## config.mk

```make
export PLATFORM = asap7
export DESIGN_NAME = fifo_read_packer
export DESIGN_NICKNAME = d
export VERILOG_FILES = /design/src/rtl/fifo_pkg.sv /design/src/rtl/fifo_read_packer.sv
export SDC_FILE = /design/constraint.sdc
export NUM_CORES = 1
export LEC_CHECK = 0
export BUFFER_PORTS_ARGS = -buffer_cell BUFx2_ASAP7_75t_R
export CAP_MARGIN = 5
export CORE_MARGIN = 1.2
export CORE_UTILIZATION = 36
export CORNER = TC
export CTS_CLUSTER_SIZE = 40
export DETAILED_ROUTE_END_ITERATION = 12
export GPL_ROUTABILITY_DRIVEN = 0
export PLACE_DENSITY = 0.6
export SETUP_SLACK_MARGIN = 40.0
export SYNTH_ARGS = -nofsm -noshare
export SYNTH_HDL_FRONTEND = slang
export SYNTH_SLANG_ARGS = --single-unit
```

## constraint.sdc

```tcl
# times in ps, capacitances in fF
create_clock -name clk -period 290 [get_ports clk]
set_clock_uncertainty 10 [all_clocks]
set_input_delay 0 -clock clk [delete_from_list [all_inputs] [get_ports clk]]
set_output_delay 0 -clock clk [all_outputs]
set_load 2 [all_outputs]
```

## src/rtl/fifo_pkg.sv

```systemverilog
`default_nettype none
// =====================================================================
// Module   : fifo_pkg
// Purpose  : Shared state encoding and default sizing for the read packer.
// Revision : 1.0 - initial release
// =====================================================================
package fifo_pkg;

    localparam int c_DATA_WIDTH_DEF  = 8;
    localparam int c_PACK_FACTOR_DEF = 4;

    typedef enum logic [0:0] {
        ST_FILL = 1'b0,
        ST_HOLD = 1'b1
    } state_t;

endpackage
`default_nettype wire

```

## src/rtl/fifo_read_packer.sv

```systemverilog
`default_nettype none
// =====================================================================
// Module   : fifo_read_packer
// Purpose  : Reads FIFO byte lanes and packs them into wide output words.
// Revision : 1.0 - initial release
// =====================================================================
module fifo_read_packer
    import fifo_pkg::*;
#(
    parameter int DATA_WIDTH  = c_DATA_WIDTH_DEF,
    parameter int PACK_FACTOR = c_PACK_FACTOR_DEF
) (
    input  logic                              clk,
    input  logic                              reset,
    input  logic                              fifo_empty,
    input  logic [DATA_WIDTH-1:0]             fifo_dout,
    output logic                              fifo_read,
    input  logic                              flush,
    output logic [DATA_WIDTH*PACK_FACTOR-1:0] m_data,
    output logic [PACK_FACTOR-1:0]            m_keep,
    output logic                              m_valid,
    input  logic                              m_ready
);

    localparam int              CNT_W  = $clog2(PACK_FACTOR + 1);
    localparam logic [CNT_W:0]  c_PF   = (CNT_W + 1)'(PACK_FACTOR);
    localparam logic [CNT_W-1:0] c_LAST = CNT_W'(PACK_FACTOR - 1);

    state_t                            r_state;
    logic [CNT_W-1:0]                  r_cnt;
    logic                              r_inflight;
    logic                              r_flush_pend;
    logic [DATA_WIDTH*PACK_FACTOR-1:0] r_data;
    logic [PACK_FACTOR-1:0]            r_keep;
    logic                              r_valid;

    logic                              w_fill;
    logic [CNT_W:0]                    w_occupancy;
    logic [PACK_FACTOR-1:0]            w_lane_sel;
    logic                              w_last_lane;
    logic                              w_flush_take;

    // Occupancy counts the lane whose data is still on its way back from the FIFO.
    assign w_fill       = (r_state == ST_FILL);
    assign w_occupancy  = {1'b0, r_cnt} + {{CNT_W{1'b0}}, r_inflight};
    assign fifo_read    = !reset && w_fill && !fifo_empty
                          && (w_occupancy < c_PF) && !r_flush_pend;
    assign w_lane_sel   = PACK_FACTOR'(1) << r_cnt;
    assign w_last_lane  = r_inflight && (r_cnt == c_LAST);
    assign w_flush_take = flush && (w_occupancy != '0);

    always_ff @(posedge clk or posedge reset) begin
        if (reset) begin
            r_state      <= ST_FILL;
            r_cnt        <= '0;
            r_inflight   <= 1'b0;
            r_flush_pend <= 1'b0;
            r_data       <= '0;
            r_keep       <= '0;
            r_valid      <= 1'b0;
        end else begin
            r_inflight <= fifo_read;
            case (r_state)
                ST_FILL: begin
                    if (r_inflight) begin
                        for (int i = 0; i < PACK_FACTOR; i++) begin
                            if (w_lane_sel[i]) begin
                                r_data[i*DATA_WIDTH +: DATA_WIDTH] <= fifo_dout;
                            end
                        end
                        r_keep <= r_keep | w_lane_sel;
                        r_cnt  <= r_cnt + CNT_W'(1);
                    end
                    // A pending flush blocks new reads, so any capture this edge is the last one.
                    if (w_last_lane || r_flush_pend) begin
                        r_state      <= ST_HOLD;
                        r_valid      <= 1'b1;
                        r_flush_pend <= 1'b0;
                    end else if (w_flush_take) begin
                        r_flush_pend <= 1'b1;
                    end
                end
                ST_HOLD: begin
                    if (m_ready) begin
                        r_state <= ST_FILL;
                        r_cnt   <= '0;
                        r_data  <= '0;
                        r_keep  <= '0;
                        r_valid <= 1'b0;
                    end
                end
                default: begin
                    r_state <= ST_FILL;
                end
            endcase
        end
    end

    assign m_data  = r_data;
    assign m_keep  = r_keep;
    assign m_valid = r_valid;

endmodule
`default_nettype wire
```

==> results of run 1 <==
[final timing paths]
path	from	endpoint	slack, ps	cells after the start
worst min-delay path	fifo_dout[7]	m_data[31]	3	5
max in group asynchronous	reset	r_cnt[0]	219	5
worst max register to register	r_state	m_data[16]	44	4
worst max-delay path	r_cnt[2]	fifo_read	39	4
worst min register to register	m_keep[0]	m_keep[0]	45	1
min in group asynchronous	reset	m_data[9]	7	5
[worst register-to-register path, stage delays in order (launching register included)]
cell and delay (ps):
DFFASRHQNx1 77, BUFx6f 29, NAND2x2 16, OR4x2 70, OAI22x1 24
[synth_stat cells]
cell type     n
AND2x2        4
AND3x1        9
AND3x4        1
AND4x1       12
AND5x1        1
AO21x1       11
AO21x2        1
AO32x1        3
AOI21x1       9
AOI221x1      1
BUFx12f       1
BUFx2         3
BUFx3         5
BUFx4f        1
BUFx6f        6
DFFASRHQNx1  43
INVx1        53
INVx2         1
NAND2x1       3
NAND2x2       1
NOR2x1        2
OA21x2       18
OAI21x1       6
OAI22x1      14
OR3x1         2
OR4x1         4
OR5x1         1
TIEHIx1       1
XNOR2x2       2
[metal layers]
layer | vias to the layer above | GRT usage, % | share of wire [%]
M6 | 0 | 0 | 0
M3 | 159 | 12.4 | 46
M1 | 959 | - | -
M2 | 1387 | 15.6 | 39
M4 | 28 | 2.05 | 10
M7 | - | 0 | 0
M5 | 0 | 2.39 | 4.2
[power by group through the flow]
| stage | registers (W) | clock network [W] | logic [W] |
|---|---|---|---|
| 6_report | 0.000204 | 0.000101 | 0.000329 |
| 5_1_grt | 0.000207 | 0.000106 | 0.000346 |
| 4_1_cts | 0.000205 | 0.000102 | 0.000317 |
| 3_5_place_dp | 0.000221 | 0 | 0.000274 |
| 3_3_place_gp | 0.000220 | 0 | 0.000272 |
| 2_1_floorplan | 0.000206 | 0 | 0.000253 |
[per-stage QoR]
step	util, %	cell area [um2]	std cells	power, W
2_1_floorplan	-	34.0	261	0.000459
3_3_place_gp	44.3	38.2	368	0.000492
3_5_place_dp	44.3	38.2	368	0.000494
4_1_cts	49.9	43.0	427	0.000624
5_1_grt	50.3	43.3	428	0.000659
6_report	50.3	43.3	428	0.000634
[final cells by class]
class | count | area, um2 | area share [%]
Clock buffer | 7 | 0.714 | 1.65
Tap cell | 68 | 1.98 | 4.57
Inverter | 54 | 2.39 | 5.52
Timing Repair Buffer | 106 | 8.06 | 18.6
Sequential cell | 43 | 16.3 | 37.6
Clock inverter | 1 | 0.0875 | 0.202
Multi-Input combinational cell | 106 | 11.9 | 27.5
Tie cell | 43 | 1.88 | 4.34
[sequential cells by signal, summed over array words and instances, names as in the netlist]
| name | count |
|---|---|
| r_inflight | 1 |
| m_valid | 1 |
| r_cnt | 3 |
| m_data | 32 |
| r_flush_pend | 1 |
| m_keep | 4 |
| r_state | 1 |
[timing repair]
| action | CTS | global route |
|---|---|---|
| setup buffers | 9 | 0 |
| pin swaps | 1 | 2 |
| hold buffers | 42 | 0 |
| endpoints found under the setup margin | 30 | 28 |
| cloned | 0 | 1 |
| hold endpoints to repair | 86 | 0 |
| resized for setup | 7 | 5 |
[kinds of logic (layout without fill, tap and decap cells)]
kind of cell / Yosys count / count (layout) / share of synthesized area (%)
other: 1 / 43 / 0.136
XOR/XNOR: 2 / 2 / 0.997
flip-flops: 43 / 43 / 50.7
buffers and inverters: 70 / 168 / 13.3
AND/OR/NAND/NOR: 40 / 41 / 12.3
AO/OA/AOI/OAI: 63 / 63 / 22.5
==> flow_summary.ini, run 1 <==
[clock_network]
clkLatencyLatePin_ps = 56
path_clk_slew_ps = 42
cts_max_level = 2
cts_inserted_buffers = 5
ctsLongestPathBuffers = 2
root_buffer = BUFx2
cts_tree = built
cts_sinks = 43

[yosys]
synthDistinctLibCells = 29
yosysWarnings = 1
ys_seq_area_share_pct = 50.7
syn_area_per_cell_um2 = 0.147
synth_seq_cells = 43
yosysTopAreaCellShare_pct = 50.7
synthTopCellsByArea = DFFASRHQNx1 (51%), INVx1 (7.2%), OAI22x1 (6.3%), OA21x2 (5.7%), AND4x1 (3.8%)
syn_area_um2 = 32.2
syn_inst = 219
yosys.area.top_type = DFFASRHQNx1

[timing]
period_share_pct = 86.5
drv_slew = 0
tightest_slew_ps = 137
max_freq_mhz = 3990
min_period_ps = 251
hold_viol_final = 0
setup_slack_ps = 39.2
setup_tns_ps = 0
maxSlewHeadroom_pct = 57.0
finalSetupViolations = 0
fin_hold_ws_ps = 2.79
grt_setup_unrepaired = yes

[final_layout]
fill_cells = 504
finalNetCount = 372
num_antenna_cells = 0
layout_common_cells = BUFx2 (96), INVx1 (52), DFFASRHQNx1 (43), TIEHIx1 (43), OA21x2 (18)
drive_gt1_share_pct = 41.7
syn2layout_area_growth_pct = 34.8
final_common_cell = BUFx2

[power]
p_per_area_nw_per_um2 = 14600
internal-power_w = 0.000370
switchingPower_w = 0.000265
switching_share_pct = 41.7
vdd_drop_max_uv = 3370
p_clk_share_pct = 15.9
leakage_nw = 33.0
p_comb_share_pct = 51.8
pwr-share-seq_pct = 32.2

[worst_setup_path]
path_delay_family = flip-flops
critPathRequiredTime_ps = 280
worst-setup-path-type = flop to primary output
cp_common_cell = BUFx3
cpPeakStageDelay_ps = 68
crit_path_max_fanout = 4
cp.arrival_ps = 241
worst_setup_path_start_kind = flop
worstSetupEndpointType = primary output
path_cells = BUFx3 > AND2x4 > AND5x1 > BUFx3
crit_slowest_cell = DFFASRHQNx1
cp.buffers_inverters = 2

[global_routing]
grt_pass1_wl_um = 1180
grt.total_usage_pct = 6.59
grt_max_degree = 44
overflow = 0
grt_pass1_vias = 2407

[place]
io_buffers = 50
post-place-ws_ps = 31.7
dp_hpwl_um = 509

[detailed_routing]
m3_wirelength_um = 342
wire_per_inst_um = 1.73
drt-initial-drc-count = 91
drc = 0
drt-total-wl_um = 740
wl_m4_um = 75
drt-m2-wl_um = 290
first_pass_iters = 6
vias = 2533
vias_per_cell = 5.92
ant_nets = 0

[floorplan]
start_util_pct = 37.3
core.rowCount = 34
dieWidth_um = 11.9
core_um2 = 86.3
dieArea_um2 = 140
die_h_um = 11.9
num_io_pins = 51

[status]
run_status = completed

[hold_path]
hold_path.class = input pin to flop

[run]
maxCapViolCount = 0
No activity file was read; power rests on OpenSTA's default activity.
==> run 2, diff against run 1 <==
Settings changed: PLACE_DENSITY 0.6 to unset, PLACE_DENSITY_LB_ADDON set to 0.08.
==> flow_summary.ini, run 2 (same netlist as run 1, synthesis figures left out) <==
[detailed_routing]
drt-initial-drc-count = 35
first_pass_iters = 3
ant_nets = 0
wire_per_inst_um = 1.64
drc = 0
vias_per_cell = 5.66
vias = 2440
drt-total-wl_um = 707

[final_layout]
final_common_cell = BUFx2
drive_gt1_share_pct = 41.0
fin_area_um2 = 43.1
num_antenna_cells = 0
syn2layout_area_growth_pct = 33.9
largest_register_ffs = 32
multiInputGateArea_um2 = 11.6
seq_area_um2 = 16.3
layout_common_cells = BUFx2 (97), INVx1 (52), DFFASRHQNx1 (43), TIEHIx1 (43), OA21x2 (18)
fill_cells = 492
finalNetCount = 375

[worst_setup_path]
r2r_cells = 4
rrSetupSlack_ps = 49
crit_slowest_cell = DFFASRHQNx1
worst-setup-path-type = flop to primary output
cp.buffers_inverters = 2
path_cells = BUFx3 > OR4x1 > AND5x1 > BUFx3
cpPeakStageDelay_ps = 69
reg2reg_from = r_cnt[2]
cp_common_cell = BUFx3
crit_path_max_fanout = 2
worstSetupEndpointType = primary output
cp.arrival_ps = 233
r2r_end = m_data[24]
critPathRequiredTime_ps = 280
worst_setup_path_start_kind = flop
crit_cells = 4
path_delay_family = flip-flops

[timing]
hold_viol_final = 0
finalSetupViolations = 0
grt_setup_unrepaired = yes
setup_tns_ps = 0
tightest_slew_ps = 130
period_share_pct = 83.7
max_freq_mhz = 4120
fin_hold_ws_ps = 1.66
min_period_ps = 243
maxSlewHeadroom_pct = 59.4
drv_slew = 0

[floorplan]
dieArea_um2 = 140
core.rowCount = 34
num_io_pins = 51
start_util_pct = 37.3
die_h_um = 11.9
dieWidth_um = 11.9
core_um2 = 86.3

[hold_path]
min-delay-start = fifo_dout[7]
hold_path.class = input pin to flop
holdPathStages = 5
hold_end = m_data[15]

[global_routing]
overflow = 0
grt.total_usage_pct = 6.51
grt_pass1_vias = 2352
grt_max_degree = 44
grt_pass1_wl_um = 1170

[power]
leakage_nw = 32.5
power_w = 0.000608
vdd_drop_max_uv = 4290
p_per_area_nw_per_um2 = 14100

[clock_network]
cts_inserted_buffers = 5
cts_max_level = 2
cts_tree = built
root_buffer = BUFx2
cts_sinks = 43
clkLatencyLatePin_ps = 56
ctsLongestPathBuffers = 2
path_clk_slew_ps = 42

[status]
run_status = completed

[run]
maxCapViolCount = 0

[place]
place_area_um2 = 38.3
dp_hpwl_um = 491
io_buffers = 50
run 2: changes by cell type in the layout (fill, tap and decap cells not counted), sizes merged:
| cell | delta |
|---|---|
| AND3 | -1 |
| BUF | +2 |
| INV | +2 |
run 2: how the worst max path moves through the flow:
stage            endpoint  slack, ps        from
6_report        fifo_read         47  r_inflight
5_1_grt         fifo_read         37  r_inflight
4_1_cts         fifo_read         37     r_state
3_5_place_dp   m_data[31]         25     r_state
3_3_place_gp   m_data[31]         26     r_state
2_1_floorplan  r_inflight         50       reset
run 2: cell type report:
type	instances	share of cell area, %
flip-flops and latches	43	37.9
repair buffers	110	19.4
tie cells	43	4.37
well taps	68	4.61
clock inverters	3	0.542
clock buffers	5	0.847
multi-input cells	105	26.9
inverters	54	5.55
run 2: per-layer routing:
metal	vias up	global-route usage (%)	wire length [um]
M7	-	0	0
M6	0	0	0
M5	0	2.15	25
M4	30	2.14	62
M3	126	11.8	322
M2	1321	16.0	295
M1	963	-	-
run 2: per-stage QoR:
stage	std cells	utilization [%]	setup slack, ps
after global placement	369	44.4	26.5
after floorplan	261	-	50.0
after global routing	431	49.9	36.6
after CTS	429	49.6	37.1
final	431	49.9	47.2
after detailed placement	369	44.4	25.3
run 2: worst reg2reg max path: cells and delay by family (launching register included):
| family | cells | stage delay, ps |
|---|---|---|
| simple gates | 2 | 86 |
| flops | 1 | 71 |
| buf+inv | 1 | 29 |
| compound gates | 1 | 26 |
run 2: timing repair:
item,CTS,global route
endpoints found under the setup margin,32,17
setup buffers,9,2
gates resized for setup,2,4
hold buffers,43,0
pin swaps,1,1
endpoints found under the hold margin,86,0
run 2: where the power goes:
| group | internal, W | switching (W) | total (W) |
|---|---|---|---|
| clock network | 0.0000223 | 0.0000612 | 0.0000835 |
| logic | 0.000144 | 0.000176 | 0.000320 |
| registers | 0.000180 | 0.0000240 | 0.000204 |
==> run 3, diff against run 2 <==
Settings changed: ABC_AREA set to 1.
Clock period 290 ps to 207 ps, I/O delays scaled along.
==> flow_summary.ini, run 3 <==
[worst_setup_path]
cp.arrival_ps = 243
path_cells = INVx2 > BUFx6f > BUFx3 > OR3x1 > NOR2x1 > BUFx3
critPathRequiredTime_ps = 197
crit_slowest_cell = DFFASRHQNx1
crit_path_max_fanout = 3
worstSetupEndpointType = primary output
worst_setup_path_start_kind = flop
cpPeakStageDelay_ps = 71
cp_common_cell = BUFx3
worst-setup-path-type = flop to primary output

[clock_network]
root_buffer = BUFx2
cts_max_level = 2
cts_inserted_buffers = 5
path_clk_slew_ps = 43
ctsLongestPathBuffers = 2
cts_tree = built
clkLatencyLatePin_ps = 56
cts_sinks = 43

[timing]
fin_hold_ws_ps = 3.35
maxSlewHeadroom_pct = 73.4
period_share_pct = 122
drv_slew = 0
tightest_slew_ps = 85.1
grt_setup_unrepaired = yes
finalSetupViolations = 42
hold_viol_final = 0
min_period_ps = 253
setup_slack_ps = -46.1
max_freq_mhz = 3950
setup_tns_ps = -958

[final_layout]
largest_register_ffs = 32
finalNetCount = 458
drive_gt1_share_pct = 53.4
syn2layout_area_growth_pct = 63.6
num_antenna_cells = 0
layout_common_cells = BUFx3 (100), BUFx2 (58), DFFASRHQNx1 (43), TIEHIx1 (43), OAI21x1 (41)
final_common_cell = BUFx3
fin_area_um2 = 55.9
seq_area_um2 = 16.3
multiInputGateArea_um2 = 15.6
fill_cells = 526

[yosys]
yosys.area.top_type = DFFASRHQNx1
yosysTopAreaCellShare_pct = 47.7
async_reset_ff_share_pct = 100
synthTopCellsByArea = DFFASRHQNx1 (48%), OAI21x1 (14%), NAND3x1 (12%), NAND2x1 (5.9%), INVx1 (5.4%)
syn_inst = 221
syn_area_per_cell_um2 = 0.155
synth_most_common_cell = DFFASRHQNx1
yosysWarnings = 1
synthDistinctLibCells = 21
synth_seq_cells = 43
synthFlopType = DFFASRHQNx1
syn_area_um2 = 34.2
ys_seq_area_share_pct = 47.7
synthTopCellsByCount = DFFASRHQNx1 (43), INVx1 (42), OAI21x1 (41), NAND3x1 (25), NAND2x1 (23)

[place]
io_buffers = 50
dp_hpwl_um = 512
place_area_um2 = 44.0

[power]
vdd_drop_max_uv = 6740
leakage_nw = 53.7
p_per_area_nw_per_um2 = 23400

[detailed_routing]
drc = 0
wire_per_inst_um = 1.42
first_pass_iters = 2
drt-total-wl_um = 734
drt-initial-drc-count = 46
vias_per_cell = 5.24
ant_nets = 0
vias = 2705

[global_routing]
grt.total_usage_pct = 6.30
grt_max_degree = 44
grt_pass1_vias = 2555
grt_pass1_wl_um = 1220
overflow = 0

[floorplan]
core_um2 = 91.3
start_util_pct = 37.4
die_h_um = 12.1
dieWidth_um = 12.1
dieArea_um2 = 147
core.rowCount = 35
num_io_pins = 51

[status]
run_status = finished, violations left
failed_checks = negative setup slack

[hold_path]
hold_path.class = input pin to flop

[run]
maxCapViolCount = 0
[run 3: cell count changes in the layout (fill, tap and decap cells not counted), moves of 12 or more]
cell and delta:
BUFx2 -39, INVx1 -19, BUFx3 +83, NAND2x2 +14
OA21x2 -18, OAI21x1 +35, NAND3x1 +25, OAI22x1 -14
BUFx6f +26, AND4x1 -12
[run 3: final timing paths]
| kind | from | to | slack, ps | cells after the start |
|---|---|---|---|---|
| hold reg to reg | m_data[4] | m_data[4] | 44 | 1 |
| setup / recovery | r_cnt[2] | fifo_read | -46 | 6 |
| max in group asynchronous | reset | m_data[22] | 130 | 7 |
| hold / removal | fifo_dout[5] | m_data[5] | 3 | 6 |
| min in group asynchronous | reset | m_keep[0] | 18 | 7 |
| setup reg to reg | r_state | m_data[24] | -37 | 8 |
[run 3: where the power goes]
part           switching (W)  leakage [nW]  internal, W
Combinational       0.000419          46.4     0.000417
Clock              0.0000823         0.776    0.0000487
Sequential         0.0000418          6.57     0.000296
[run 3: per-stage QoR]
step,power [W],setup WS [ps],utilization (%),instances
final,0.00131,-46.1,61.2,516
after global routing,0.00136,-57.3,61.2,516
after CTS,0.00121,-45.8,57.4,492
after detailed placement,0.000928,-36.6,48.2,407
after global placement,0.000926,-32.8,48.2,407
after floorplan,0.000741,-31.9,-,263
[run 3: cells by family (layout without fill, tap and decap cells)]
group | count (synthesis) | count (layout) | synth area share, %
simple gates | 75 | 76 | 26.5
flops | 43 | 43 | 47.7
compound gates | 48 | 48 | 16.3
other cells | 1 | 43 | 0.128
buf+inv | 54 | 236 | 9.43
[run 3: final cells by class]
class                           count  area share [%]
Sequential cell                    43            29.2
Clock inverter                      1           0.183
Multi-Input combinational cell    124            27.9
Clock buffer                        7            1.10
Tap cell                           70            3.65
Inverter                           47            4.17
Tie cell                           43            3.37
Timing Repair Buffer              181            30.5
[run 3: worst max-delay path: cells and delay by family (launching register included)]
family | cells | cell delay, ps
buffers and inverters | 4 | 72
and+or+nand+nor | 2 | 43
DFF | 1 | 71
[run 3: per-layer routing]
metal / up-vias / routed length, um / GRT usage, %
M3: 112 / 359 / 12.4
M1: 1090 / - / -
M4: 24 / 53 / 2.35
M6: 0 / 0 / 0
M5: 0 / 24 / 1.96
M2: 1479 / 296 / 14.2
M7: - / 0 / 0
[run 3: repair_timing]
action | 4_1_cts | 5_1_grt
resized for setup | 63 | 28
setup buffers | 36 | 24
pin swaps | 17 | 32
setup endpoints to repair | 80 | 81
hold buffers | 40 | 0
gates cloned | 1 | 0
hold endpoints to repair | 84 | 0
